--- config.mk ---
export PLATFORM = ihp-sg13g2
export DESIGN_NAME = multicycle_controller
export DESIGN_NICKNAME = d
export VERILOG_FILES = /design/src/rtl/multicycle_controller_pkg.sv /design/src/rtl/mc_alu_decode.sv /design/src/rtl/multicycle_controller.sv
export SDC_FILE = /design/constraint.sdc
export NUM_CORES = 1
export LEC_CHECK = 0
export ABC_AREA = 1
export BUFFER_PORTS_ARGS = -buffer_cell sg13g2_buf_2
export CAP_MARGIN = 10
export CORE_AREA = 30 30 93 96
export CTS_CLUSTER_DIAMETER = 100
export DETAILED_ROUTE_END_ITERATION = 7
export DIE_AREA = 0 0 123 126
export PLACE_DENSITY_LB_ADDON = 0.15
export SLEW_MARGIN = 20
export SYNTH_ARGS = -nofsm -noshare
export SYNTH_HDL_FRONTEND = slang
export SYNTH_SLANG_ARGS = --single-unit
--- constraint.sdc ---
create_clock -name Clk -period 2.63 [get_ports Clk]
set_clock_uncertainty 0.15 [all_clocks]
set_input_delay 0.263 -clock Clk [delete_from_list [all_inputs] [get_ports Clk]]
set_output_delay 0.263 -clock Clk [all_outputs]
set_load 0.005 [all_outputs]
--- src/rtl/multicycle_controller_pkg.sv ---
// multicycle_controller_pkg
//   Shared definitions for the multicycle MIPS control unit:
//   FSM state codes, instruction opcode/funct fields, ALU control codes,
//   the FSM-to-ALU-decoder operation codes and the datapath mux select codes.
package multicycle_controller_pkg;

  // FSM state codes; these values appear on the State debug port.
  typedef enum logic [3:0] {
    S_FETCH    = 4'd0,
    S_DECODE   = 4'd1,
    S_MEMADR   = 4'd2,
    S_MEMREAD  = 4'd3,
    S_MEMWB    = 4'd4,
    S_MEMWRITE = 4'd5,
    S_EXECUTE  = 4'd6,
    S_ALUWB    = 4'd7,
    S_BRANCH   = 4'd8,
    S_ADDIEX   = 4'd9,
    S_ADDIWB   = 4'd10,
    S_JUMP     = 4'd11,
    S_TRAP     = 4'd12
  } state_t;

  // Opcode field, Instr[31:26]
  localparam logic [5:0] OP_LW    = 6'b100011;
  localparam logic [5:0] OP_SW    = 6'b101011;
  localparam logic [5:0] OP_RTYPE = 6'b000000;
  localparam logic [5:0] OP_BEQ   = 6'b000100;
  localparam logic [5:0] OP_ADDI  = 6'b001000;
  localparam logic [5:0] OP_J     = 6'b000010;

  // Funct field, Instr[5:0], for the supported R-type operations
  localparam logic [5:0] FN_ADD = 6'b100000;
  localparam logic [5:0] FN_SUB = 6'b100010;
  localparam logic [5:0] FN_AND = 6'b100100;
  localparam logic [5:0] FN_OR  = 6'b100101;
  localparam logic [5:0] FN_SLT = 6'b101010;

  // ALUControl codes
  localparam logic [2:0] ALU_ADD = 3'b010;
  localparam logic [2:0] ALU_SUB = 3'b110;
  localparam logic [2:0] ALU_AND = 3'b000;
  localparam logic [2:0] ALU_OR  = 3'b001;
  localparam logic [2:0] ALU_SLT = 3'b111;

  // Operation requested by the FSM from the ALU decoder
  localparam logic [1:0] ALUOP_ADD   = 2'b00;
  localparam logic [1:0] ALUOP_SUB   = 2'b01;
  localparam logic [1:0] ALUOP_FUNCT = 2'b10;

  // ALUSrcB select codes
  localparam logic [1:0] SRCB_B       = 2'b00;
  localparam logic [1:0] SRCB_FOUR    = 2'b01;
  localparam logic [1:0] SRCB_IMM     = 2'b10;
  localparam logic [1:0] SRCB_IMM_SH2 = 2'b11;

  // PCSrc select codes
  localparam logic [1:0] PCSRC_ALU    = 2'b00;
  localparam logic [1:0] PCSRC_ALUOUT = 2'b01;
  localparam logic [1:0] PCSRC_JUMP   = 2'b10;

endpackage

--- src/rtl/mc_alu_decode.sv ---
// mc_alu_decode
//   Combinational ALU control decoder for the multicycle controller.
//   Ports:
//     ALUOp      in  2  operation requested by the FSM (add, sub, or use Funct)
//     Funct      in  6  Instr[5:0]
//     ALUControl out 3  ALU operation code
//     FunctLegal out 1  Funct is one of the supported R-type operations
module mc_alu_decode
  import multicycle_controller_pkg::*;
(
  input  logic [1:0] ALUOp,
  input  logic [5:0] Funct,
  output logic [2:0] ALUControl,
  output logic       FunctLegal
);

  logic [2:0] funct_control;

  // Map the R-type funct field onto an ALU operation and flag unsupported codes.
  always_comb begin
    funct_control = ALU_ADD;
    FunctLegal    = 1'b1;
    case (Funct)
      FN_ADD:  funct_control = ALU_ADD;
      FN_SUB:  funct_control = ALU_SUB;
      FN_AND:  funct_control = ALU_AND;
      FN_OR:   funct_control = ALU_OR;
      FN_SLT:  funct_control = ALU_SLT;
      default: FunctLegal    = 1'b0;
    endcase
  end

  // Select between the fixed add/sub operations and the funct-derived one.
  always_comb begin
    ALUControl = ALU_ADD;
    case (ALUOp)
      ALUOP_ADD:   ALUControl = ALU_ADD;
      ALUOP_SUB:   ALUControl = ALU_SUB;
      ALUOP_FUNCT: ALUControl = funct_control;
      default:     ALUControl = ALU_ADD;
    endcase
  end

endmodule

--- src/rtl/multicycle_controller.sv ---
// multicycle_controller
//   Control FSM sequencing the multicycle MIPS datapath with a
//   variable-latency unified memory (MemReady handshake).
//   Ports:
//     Clk, Reset         clock; asynchronous active-low reset (forces FETCH)
//     Opcode, Funct      instruction fields from the IR
//     Zero               ALU zero flag (qualifies PCEn in BRANCH)
//     MemReady           memory access completes this cycle
//     IorD..PCSrc        datapath mux selects and write enables
//     PCEn               gated PC load enable
//     InstrRetired       one-cycle pulse on instruction completion
//     Trap               illegal-instruction flag, held until reset
//     State              current state code, for debug
module multicycle_controller
  import multicycle_controller_pkg::*;
#(
  parameter int STATE_W = 4
) (
  input  logic               Clk,
  input  logic               Reset,
  input  logic [5:0]         Opcode,
  input  logic [5:0]         Funct,
  input  logic               Zero,
  input  logic               MemReady,
  output logic               IorD,
  output logic               MemWrite,
  output logic               IRWrite,
  output logic               RegDst,
  output logic               MemtoReg,
  output logic               RegWrite,
  output logic               ALUSrcA,
  output logic [1:0]         ALUSrcB,
  output logic [2:0]         ALUControl,
  output logic [1:0]         PCSrc,
  output logic               PCEn,
  output logic               InstrRetired,
  output logic               Trap,
  output logic [STATE_W-1:0] State
);

  state_t     state_q;
  state_t     state_d;

  logic [1:0] alu_op;
  logic       alu_used;
  logic [2:0] dec_alu_control;
  logic       funct_legal;

  // Enables before reset gating; they are forced low while Reset is asserted
  // because FETCH would otherwise pass MemReady straight through.
  logic       pc_write;
  logic       branch;
  logic       ir_write_raw;
  logic       mem_write_raw;
  logic       reg_write_raw;
  logic       retire_raw;
  logic       trap_raw;

  mc_alu_decode u_alu_decode (
    .ALUOp      (alu_op),
    .Funct      (Funct),
    .ALUControl (dec_alu_control),
    .FunctLegal (funct_legal)
  );

  // State register.
  always_ff @(posedge Clk or negedge Reset) begin
    if (!Reset) begin
      state_q <= S_FETCH;
    end else begin
      state_q <= state_d;
    end
  end

  // Next-state logic and Moore output decode; everything defaults to 0.
  always_comb begin
    state_d       = state_q;
    IorD          = 1'b0;
    RegDst        = 1'b0;
    MemtoReg      = 1'b0;
    ALUSrcA       = 1'b0;
    ALUSrcB       = SRCB_B;
    PCSrc         = PCSRC_ALU;
    alu_op        = ALUOP_ADD;
    alu_used      = 1'b0;
    pc_write      = 1'b0;
    branch        = 1'b0;
    ir_write_raw  = 1'b0;
    mem_write_raw = 1'b0;
    reg_write_raw = 1'b0;
    retire_raw    = 1'b0;
    trap_raw      = 1'b0;

    case (state_q)
      S_FETCH: begin
        ALUSrcB      = SRCB_FOUR;
        alu_used     = 1'b1;
        ir_write_raw = MemReady;
        pc_write     = MemReady;
        if (MemReady) state_d = S_DECODE;
      end
      S_DECODE: begin
        // Branch target is computed here and parked in ALUOut.
        ALUSrcB  = SRCB_IMM_SH2;
        alu_used = 1'b1;
        case (Opcode)
          OP_LW, OP_SW: state_d = S_MEMADR;
          OP_RTYPE:     state_d = funct_legal ? S_EXECUTE : S_TRAP;
          OP_BEQ:       state_d = S_BRANCH;
          OP_ADDI:      state_d = S_ADDIEX;
          OP_J:         state_d = S_JUMP;
          default:      state_d = S_TRAP;
        endcase
      end
      S_MEMADR: begin
        ALUSrcA  = 1'b1;
        ALUSrcB  = SRCB_IMM;
        alu_used = 1'b1;
        state_d  = (Opcode == OP_SW) ? S_MEMWRITE : S_MEMREAD;
      end
      S_MEMREAD: begin
        IorD = 1'b1;
        if (MemReady) state_d = S_MEMWB;
      end
      S_MEMWB: begin
        MemtoReg      = 1'b1;
        reg_write_raw = 1'b1;
        retire_raw    = 1'b1;
        state_d       = S_FETCH;
      end
      S_MEMWRITE: begin
        // The write request stays up until memory accepts it.
        IorD          = 1'b1;
        mem_write_raw = 1'b1;
        if (MemReady) begin
          retire_raw = 1'b1;
          state_d    = S_FETCH;
        end
      end
      S_EXECUTE: begin
        ALUSrcA  = 1'b1;
        alu_op   = ALUOP_FUNCT;
        alu_used = 1'b1;
        state_d  = S_ALUWB;
      end
      S_ALUWB: begin
        RegDst        = 1'b1;
        reg_write_raw = 1'b1;
        retire_raw    = 1'b1;
        state_d       = S_FETCH;
      end
      S_BRANCH: begin
        ALUSrcA    = 1'b1;
        alu_op     = ALUOP_SUB;
        alu_used   = 1'b1;
        PCSrc      = PCSRC_ALUOUT;
        branch     = 1'b1;
        retire_raw = 1'b1;
        state_d    = S_FETCH;
      end
      S_ADDIEX: begin
        ALUSrcA  = 1'b1;
        ALUSrcB  = SRCB_IMM;
        alu_used = 1'b1;
        state_d  = S_ADDIWB;
      end
      S_ADDIWB: begin
        reg_write_raw = 1'b1;
        retire_raw    = 1'b1;
        state_d       = S_FETCH;
      end
      S_JUMP: begin
        PCSrc      = PCSRC_JUMP;
        pc_write   = 1'b1;
        retire_raw = 1'b1;
        state_d    = S_FETCH;
      end
      S_TRAP: begin
        // Only reset leaves this state.
        trap_raw = 1'b1;
      end
      default: begin
        state_d = S_TRAP;
      end
    endcase
  end

  // States that do not use the ALU drive a zero ALUControl.
  assign ALUControl   = alu_used ? dec_alu_control : 3'b000;

  assign PCEn         = Reset & (pc_write | (branch & Zero));
  assign IRWrite      = Reset & ir_write_raw;
  assign MemWrite     = Reset & mem_write_raw;
  assign RegWrite     = Reset & reg_write_raw;
  assign InstrRetired = Reset & retire_raw;
  assign Trap         = Reset & trap_raw;
  assign State        = STATE_W'(state_q);

endmodule

==> impl_metrics.yaml, run 1 <==
drt:
  wl_per_cell_microns: 21.0
  wl_mm: 3.40
  avgViaCountPerCell: 4.99
  vias: 809
  first_pass_iters: 4
  drc: 0
  antenna_left: 0
  drt_iter0_markers: 45
logic_synthesis:
  ys_warn_count: 1
  synth_most_common_cell: "nand2_1"
  synthTopCellsByArea: "nand2_1 (19%), dfrbpq_1 (17%), nor2_1 (13%), inv_1 (7.5%), nand3_1 (7.1%)"
  synth_cells: 123
  synth_cell_types: 17
  yosysSeqAreaShare: 0.170
  syn_nets: 139
  ys_ff_latch: 4
  synth_top_area_frac: 0.195
  synth_top_cell_by_area: "nand2_1"
  syn_area_sq_mm: 0.00115
  synth_common_cells: "nand2_1 (31), nor2_1 (21), inv_1 (16), nand3_1 (9), a21oi_1 (8)"
  syn_area_per_cell_sq_um: 9.38
  synthFlopType: "dfrbpq_1"
timing:
  max_slew_margin: 0.927
  finalSetupViolCount: 0
  tightest_slew_ns: 0.184
  drv_slew: 0
  final.period_utilization: 0.527
  drv_fanout: 0
  max_freq_mhz: 721
  final_hold_viol_count: 0
  rsz0062_at_grt: "no"
  tns_ns: 0
  fin_crit_ns: 1.39
power:
  cellLeakagePower_nw: 160
  p_per_area_mw_per_mm2: 318
  vdd_drop_max_uv: 3430
cts:
  ctsLongestPathBuffers: 2
  cts_buffers: 3
  clk_pin_slew_ns: 0.03
  insertion_delay_ns: 0.13
  htreeDepth: 1
  cts_tree: "done"
  postCtsHoldBufs: 0
  cts-root-buf: "buf_2"
  clkSinkCount: 4
  cts_resized: 0
  postCtsSetupBuffers: 0
cells_and_area:
  fin_nets: 180
  multiInputGateArea_sq_um: 838
  area_growth_pct: 30.7
  fillers: 293
  ff_latch_area_sq_um: 196
  antennaDiodeCount: 0
  largest_reg_flops: 4
  fin_util: 0.376
  drive_gt1_frac: 0.364
floorplan:
  start_util: 0.288
  die_w_microns: 123
  core-area_sq_mm: 0.00401
  io_pins: 37
  rows: 17
  taps: 0
  die-area_sq_mm: 0.0155
  die_h_microns: 126
outcome:
  status: "completed"
worst_setup_path:
  worstReg2RegEnd: "State[2]$_DFFE_PN0P_"
  r2r_cells: 10
  end_kind: "primary output"
  crit-reg2reg-launch: "State[0]$_DFFE_PN0P_"
  reg2reg_slack_ns: 1.51
  crit_required_ns: 2.22
  cp_num_buf_inv: 2
  slowest_delay_ns: 0.24
  crit_type: "reg2out"
  critPathTopFamily: "simple AND/OR/NAND/NOR gates"
  cp-start-kind: "flip-flop"
  crit_path_top_delay_cell: "dfrbpq_1"
  crit_fanout: 6
  critical_path_arrival_ns: 0.97
  critical_path.cell_chain: "inv_1 -> nor2_2 -> nand2_2 -> or2_1 -> o21ai_1 -> buf_2"
global_route:
  use_metal3: 0.0430
  grt-busiest-layer: "Metal2"
  antenna_found_initial: 0
  overflow: 0
  gr-usage-metal4: 0
  grt_usage: 0.0291
  grt_pass1_vias: 819
  grt_max_degree: 8
  grtUsagemetal2: 0.0780
  grt_pass1_wl_mm: 5.00
worst_hold_path:
  min_path_type: "in2async"
placed_design:
  numPortBuffers: 36
  place_congestion: 0.524
  post-dp-hpwl_mm: 3.09
job:
  maxCapViolCount: 0
## how the worst max path moves through the flow
stage | start | to | slack [ns] | depth (start not counted)
2_1_floorplan | Funct[5] | ALUControl[0] | 1.54 | 5
3_3_place_gp | Funct[5] | ALUControl[0] | 1.37 | 7
3_5_place_dp | Funct[5] | ALUControl[0] | 1.35 | 7
4_1_cts | State[2]$_DFFE_PN0P_ | ALUControl[0] | 1.22 | 6
5_1_grt | State[2]$_DFFE_PN0P_ | ALUControl[0] | 1.15 | 7
6_report | State[2]$_DFFE_PN0P_ | ALUControl[0] | 1.24 | 6
## logic make-up after synthesis
| group | after synthesis | share of synthesized area |
|---|---|---|
| compound gates | 10 | 0.0786 |
| flops | 4 | 0.170 |
| buf+inv | 20 | 0.104 |
| simple gates | 89 | 0.648 |
## cell type report
class | count | area share
Clock buffer | 3 | 0.0181
Inverter | 20 | 0.0794
Multi-Input combinational cell | 99 | 0.556
Sequential cell | 4 | 0.130
Timing Repair Buffer | 36 | 0.217
## report_power, final
part           switching (mW)  total, mW  internal, mW
combinational           0.165      0.296         0.131
sequential             0.0284      0.147         0.119
clock                  0.0140     0.0363        0.0222
total                   0.207      0.479         0.272
## cell usage in the layout (no fill, tap or decap), drive strengths merged, types with 2 or more instances in the layout
master,instances
a21oi,8
buf,39
dfrbpq,4
inv,20
nand2,38
nand2b,4
nand3,9
nor2,28
nor2b,7
o21ai,2
## through the flow
step	cell area (sq um)	power, mW	instances	hold slack (ns)	worst slack, ns
2_1_floorplan	1150	0.323	123	0.190	1.54
4_1_cts	1510	0.489	162	0.195	1.22
6_report	1510	0.479	162	0.194	1.24
5_1_grt	1510	0.525	162	0.188	1.15
3_5_place_dp	1480	0.451	159	0.221	1.35
3_3_place_gp	1480	0.450	159	0.220	1.37
## routing by layer
metal   share of wire  up-vias  wire length [microns]
Metal2           0.57      349                   1930
Metal5              0        -                      0
Metal1              -      456                      -
Metal4         0.0041        0                     14
Metal3           0.43        4                   1450
(Power assumes the default switching activity.)
==> inputs of run 2 (changes only) <==
==> constraint.sdc (replaced) <==
create_clock -name Clk -period 1.4 [get_ports Clk]
set_clock_uncertainty 0.15 [all_clocks]
set_input_delay 0.14 -clock Clk [delete_from_list [all_inputs] [get_ports Clk]]
set_output_delay 0.14 -clock Clk [all_outputs]
set_load 0.005 [all_outputs]
==> run 2 against run 1 <==
Effect of this change: worst hold slack worse by 0.13 ns; via count down 0.87%; non-clock buffer count stayed put; clock power grew 87%; sequential share of layout area about the same; register-to-register slack got worse by 1.2 ns; combinational power is 90% higher; setup slack worse by 1.1 ns; count of clock-buffer cells in the layout is the same; global-route usage rose by 0.090 points; utilization increased by 0.090 points; largest cell class unchanged; largest power group unchanged.
==> impl_metrics.yaml, run 2 (same netlist as run 1, synthesis figures left out) <==
worst_setup_path:
  critical_path_arrival_ns: 0.98
  end_kind: "primary output"
  crit_fanout: 6
  startpoint: "State[1]$_DFFE_PN0P_"
  crit-reg2reg-launch: "State[0]$_DFFE_PN0P_"
  crit_type: "reg2out"
  slowest_delay_ns: 0.27
  critical_path.cell_chain: "inv_2 -> nor2_2 -> nand2_2 -> or2_1 -> o21ai_1 -> buf_2"
  crit_path_top_delay_cell: "dfrbpq_1"
  cp-start-kind: "flip-flop"
  crit_required_ns: 1.11
placed_design:
  preCtsSetupSlack_ns: 0.229
  dpl_cell_area_sq_mm: 0.00148
  post-dp-hpwl_mm: 3.13
  numPortBuffers: 36
  place_congestion: 0.526
floorplan:
  start_util: 0.288
  io_pins: 37
  die-area_sq_mm: 0.0155
  die_w_microns: 123
  taps: 0
  die_h_microns: 126
  core-area_sq_mm: 0.00401
  rows: 17
cells_and_area:
  area_growth_pct: 31.0
  mostFrequentLayoutCells: "buf_2 (39), nand2_1 (31), nor2_1 (20)"
  fin_nets: 180
  drive_gt1_frac: 0.370
  fillers: 309
  fin_area_sq_mm: 0.00151
  layout_commonest_cell: "buf_2"
  largest_reg_flops: 4
  antennaDiodeCount: 0
power:
  intPower_uw: 512
  cellLeakagePower_nw: 155
  p_sw_uw: 398
  pwr-share-comb: 0.618
  p_clk_frac: 0.075
  power_frac_seq: 0.308
  vdd_drop_max_uv: 2690
  p_per_area_mw_per_mm2: 603
  power_uw: 911
  switching_share: 0.437
timing:
  drv_slew: 0
  tns_ns: 0
  tightest_slew_ns: 0.168
  max_slew_margin: 0.933
  finalSetupViolCount: 0
  rsz0062_at_grt: "no"
  hold_slack_ns: 0.0611
  final_hold_viol_count: 0
  drv_fanout: 0
  final.period_utilization: 0.906
  max_freq_mhz: 788
  fin_crit_ns: 1.27
  worst_slack_ns: 0.131
cts:
  clk_pin_slew_ns: 0.03
  htreeDepth: 1
  cts_tree: "done"
  cts_buffers: 3
  cts-root-buf: "buf_2"
  insertion_delay_ns: 0.13
  postCtsSetupBuffers: 0
  ctsLongestPathBuffers: 2
  clkSinkCount: 4
drt:
  drc: 0
  vias: 802
  wl_mm: 3.50
  antenna_left: 0
  first_pass_iters: 4
  drt_iter0_markers: 25
  wl_metal3_mm: 1.47
  wl_per_cell_microns: 21.6
  wl_metal4_microns: 29
  drt-metal2-wl_mm: 2.00
  avgViaCountPerCell: 4.95
global_route:
  grt_pass1_vias: 866
  grt_usage: 0.0300
  grt_pass1_wl_mm: 5.27
  overflow: 0
  antenna_found_initial: 0
  grt_max_degree: 8
outcome:
  status: "completed"
job:
  maxCapViolCount: 0
worst_hold_path:
  min_path_type: "in2async"
[run 2: power groups by stage]
stage	combinational [mW]	clock, mW	sequential, mW
2_1_floorplan	0.338	0	0.268
3_3_place_gp	0.574	0	0.278
3_5_place_dp	0.574	0	0.280
4_1_cts	0.578	0.0714	0.279
5_1_grt	0.638	0.0794	0.285
6_report	0.563	0.0679	0.280
[run 2: final timing paths]
| path | endpoint | slack, ns | depth (start not counted) |
|---|---|---|---|
| worst max-delay path | ALUControl[0] | 0.13 | 6 |
| worst min-delay path | State[1]$_DFFE_PN0P_ | 0.06 | 1 |
| worst max register to register | State[2]$_DFFE_PN0P_ | 0.31 | 10 |
| worst min register to register | State[2]$_DFFE_PN0P_ | 0.23 | 2 |
| max in group asynchronous | State[2]$_DFFE_PN0P_ | 1.02 | 1 |
| min in group Clk | State[1]$_DFFE_PN0P_ | 0.16 | 4 |
[run 2: area by class of cell]
type,instances,area [sq um],share of cell area
Clock buffer,3,27.2,0.0180
Inverter,20,120,0.0792
Timing Repair Buffer,36,327,0.216
Sequential cell,4,196,0.130
Multi-Input combinational cell,99,842,0.557
[run 2: layer usage]
metal | share of wire | vias up | global-route usage
Metal5 | 0 | - | 0
Metal4 | 0.0083 | 0 | 0
Metal3 | 0.42 | 9 | 0.0443
Metal2 | 0.57 | 341 | 0.0804
Metal1 | - | 452 | -
[run 2: critical path, delay by kind of cell (launching register included)]
| family | cells | cell delay [ns] |
|---|---|---|
| buffers and inverters | 2 | 0.15 |
| AO/OA/AOI/OAI | 1 | 0.08 |
| flip-flops | 1 | 0.27 |
| AND/OR/NAND/NOR | 3 | 0.34 |
[run 2: timing repair]
item	in CTS	in global routing
hold buffers	0	0
gates resized for setup	0	1
endpoints found under the hold margin	0	0
endpoints found under the setup margin	0	1
[run 2: metrics by stage]
stage | util | instances
global placement | 0.369 | 159
finish | 0.377 | 162
floorplan | - | 123
CTS | 0.376 | 162
global route | 0.377 | 162
detailed placement | 0.369 | 159
==> inputs of run 3 (changes only) <==
--- a/config.mk
+++ b/config.mk
@@ -5,7 +5,6 @@
 export SDC_FILE = /design/constraint.sdc
 export NUM_CORES = 1
 export LEC_CHECK = 0
-export ABC_AREA = 1
 export BUFFER_PORTS_ARGS = -buffer_cell sg13g2_buf_2
 export CAP_MARGIN = 10
 export CORE_AREA = 30 30 93 96
==> run 3 against run 2 <==
Effect of this change: sequential share of layout area shrank 0.49 points; via count grew 11%; setup slack lost 0.056 ns; largest cell class unchanged; power grew 14%; die area is the same; critical endpoint is now PCEn; clock power grew 2%; cell count shrank 8.6%; count of clock-buffer cells in the layout is the same; non-clock buffer count grew 11.
==> impl_metrics.yaml, run 3 <==
timing:
  rsz0062_at_grt: "no"
  finalSetupViolCount: 0
  max_freq_mhz: 755
  drv_fanout: 0
  final.period_utilization: 0.946
  fin_crit_ns: 1.33
  tightest_slew_ns: 0.174
  max_slew_margin: 0.931
  drv_slew: 0
  tns_ns: 0
  hold_slack_ns: 0.0810
  final_hold_viol_count: 0
  worst_slack_ns: 0.0750
logic_synthesis:
  synth_cell_types: 29
  synthFlopType: "dfrbpq_1"
  synth_cells: 104
  syn_area_per_cell_sq_um: 11.7
  syn_area_sq_mm: 0.00121
  ys_warn_count: 1
  synth_top_area_frac: 0.161
  synth_common_cells: "nor2_1 (10), nand2_1 (9), o21ai_1 (8), nand2b_1 (7), nor3_1 (7)"
  synth_top_cell_by_area: "dfrbpq_1"
  syn_nets: 120
  yosysSeqAreaShare: 0.161
  ys_ff_latch: 4
  synth_most_common_cell: "nor2_1"
  synthTopCellsByArea: "dfrbpq_1 (16%), nor2_1 (6.0%), o21ai_1 (6.0%), nand2_1 (5.4%), nand2b_1 (5.2%)"
job:
  maxCapViolCount: 0
power:
  pwr-share-comb: 0.660
  intPower_uw: 586
  p_per_area_mw_per_mm2: 662
  vdd_drop_max_uv: 7460
  p_sw_uw: 453
  power_frac_seq: 0.273
  p_clk_frac: 0.067
  cellLeakagePower_nw: 155
  switching_share: 0.436
  power_mw: 1.04
floorplan:
  core-area_sq_mm: 0.00401
  die_h_microns: 126
  io_pins: 37
  die_w_microns: 123
  rows: 17
  taps: 0
  die-area_sq_mm: 0.0155
  start_util: 0.303
cts:
  cts_tree: "done"
  cts_buffers: 3
  insertion_delay_ns: 0.13
  ctsLongestPathBuffers: 2
  postCtsHoldBufs: 0
  clkSinkCount: 4
  clk_pin_slew_ns: 0.03
  htreeDepth: 1
  cts-root-buf: "buf_2"
  cts_resized: 0
  postCtsSetupBuffers: 0
worst_setup_path:
  crit_cells: 5
  slowest_delay_ns: 0.24
  reg2reg_slack_ns: 0.25
  startpoint: "State[0]$_DFFE_PN0P_"
  crit_required_ns: 1.11
  crit_path_top_delay_cell: "dfrbpq_1"
  critPathTopFamily: "simple AND/OR/NAND/NOR gates"
  r2r_cells: 6
  crit-reg2reg-launch: "State[3]$_DFFE_PN0P_"
  end_kind: "primary output"
  cp-start-kind: "flip-flop"
  cp-endpoint: "PCEn"
  crit_type: "reg2out"
  cp_num_buf_inv: 1
  worstReg2RegEnd: "State[1]$_DFFE_PN0P_"
  critical_path.cell_chain: "nor2b_1 -> and3_1 -> a21o_1 -> a21o_1 -> buf_2"
  crit_fanout: 8
  critical_path_arrival_ns: 1.04
  cpMostUsedCell: "a21o_1"
global_route:
  grtUsagemetal2: 0.0932
  gr-usage-metal4: 0
  grt_usage: 0.0357
  overflow: 0
  grt-busiest-layer: "Metal2"
  grt_max_degree: 9
  use_metal3: 0.0545
  grt_pass1_vias: 933
  grt_pass1_wl_mm: 6.24
  antenna_found_initial: 0
placed_design:
  preCtsSetupSlack_ns: 0.226
  numPortBuffers: 36
  post-dp-hpwl_mm: 3.44
  place_congestion: 0.530
  dp.cells: 145
drt:
  avgViaCountPerCell: 6.01
  wl_mm: 4.01
  drt_iter0_markers: 42
  drc: 0
  antenna_left: 0
  first_pass_iters: 4
  vias: 889
  wl_per_cell_microns: 27.1
cells_and_area:
  area_growth_pct: 29.4
  layout_commonest_cell: "buf_2"
  fillers: 288
  mostFrequentLayoutCells: "buf_2 (40), nor2_1 (10), buf_1 (10)"
  largest_reg_flops: 4
  drive_gt1_frac: 0.291
  antennaDiodeCount: 0
  instances_no_fill: 148
  fin_nets: 166
worst_hold_path:
  min_path_type: "in2async"
outcome:
  status: "completed"
run 3: changes by cell type in the layout (fill, tap and decap cells not counted), moves of 4 or more:
cell	before	now
inv_1	16	5
nor2_1	20	10
nor3_1	0	6
buf_1	0	10
o21ai_1	2	8
a21o_1	0	4
nand2_2	7	0
nor2_2	8	0
nand2_1	31	9
run 3: kinds of logic (layout without fill, tap and decap cells):
family	count (synthesis)	count (layout)	synth area share
and+or+nand+nor	61	61	0.474
buffers and inverters	11	55	0.0927
xor gates and xnor gates	3	3	0.0359
DFF	4	4	0.161
AOI/OAI and AO/OA	22	22	0.191
muxes	3	3	0.0448
run 3: power by group through the flow:
stage	clock, mW	sequential, mW	combinational [mW]
2_1_floorplan	0	0.257	0.452
3_3_place_gp	0	0.278	0.696
3_5_place_dp	0	0.281	0.695
4_1_cts	0.0690	0.280	0.699
5_1_grt	0.0757	0.290	0.780
6_report	0.0695	0.283	0.687
run 3: per-layer routing:
| layer | wire, microns | part of all wire |
|---|---|---|
| Metal3 | 1700 | 0.42 |
| Metal2 | 2250 | 0.56 |
| Metal4 | 60 | 0.015 |
| Metal5 | 0 | 0 |
run 3: final cells by class:
class	count	area [sq um]	area share
Multi-Input combinational cell	89	913	0.581
Clock buffer	3	27.2	0.0173
Timing Repair Buffer	47	408	0.260
Inverter	5	27.2	0.0173
Sequential cell	4	196	0.125
run 3: worst min-delay path by stage:
stage | startpoint | to | slack, ns | depth (start not counted)
finish | Reset | State[2]$_DFFE_PN0P_ | 0.08 | 1
global route | Reset | State[0]$_DFFE_PN0P_ | 0.09 | 1
CTS | Reset | State[1]$_DFFE_PN0P_ | 0.09 | 1
detailed placement | Reset | State[1]$_DFFE_PN0P_ | 0.23 | 1
global placement | Reset | State[1]$_DFFE_PN0P_ | 0.23 | 1
floorplan | Reset | State[0]$_DFFE_PN0P_ | 0.09 | 0
run 3: stage by stage:
stage,instance area (sq um),utilization
2_1_floorplan,1210,-
3_3_place_gp,1530,0.383
3_5_place_dp,1530,0.383
4_1_cts,1560,0.390
5_1_grt,1570,0.392
6_report,1570,0.392
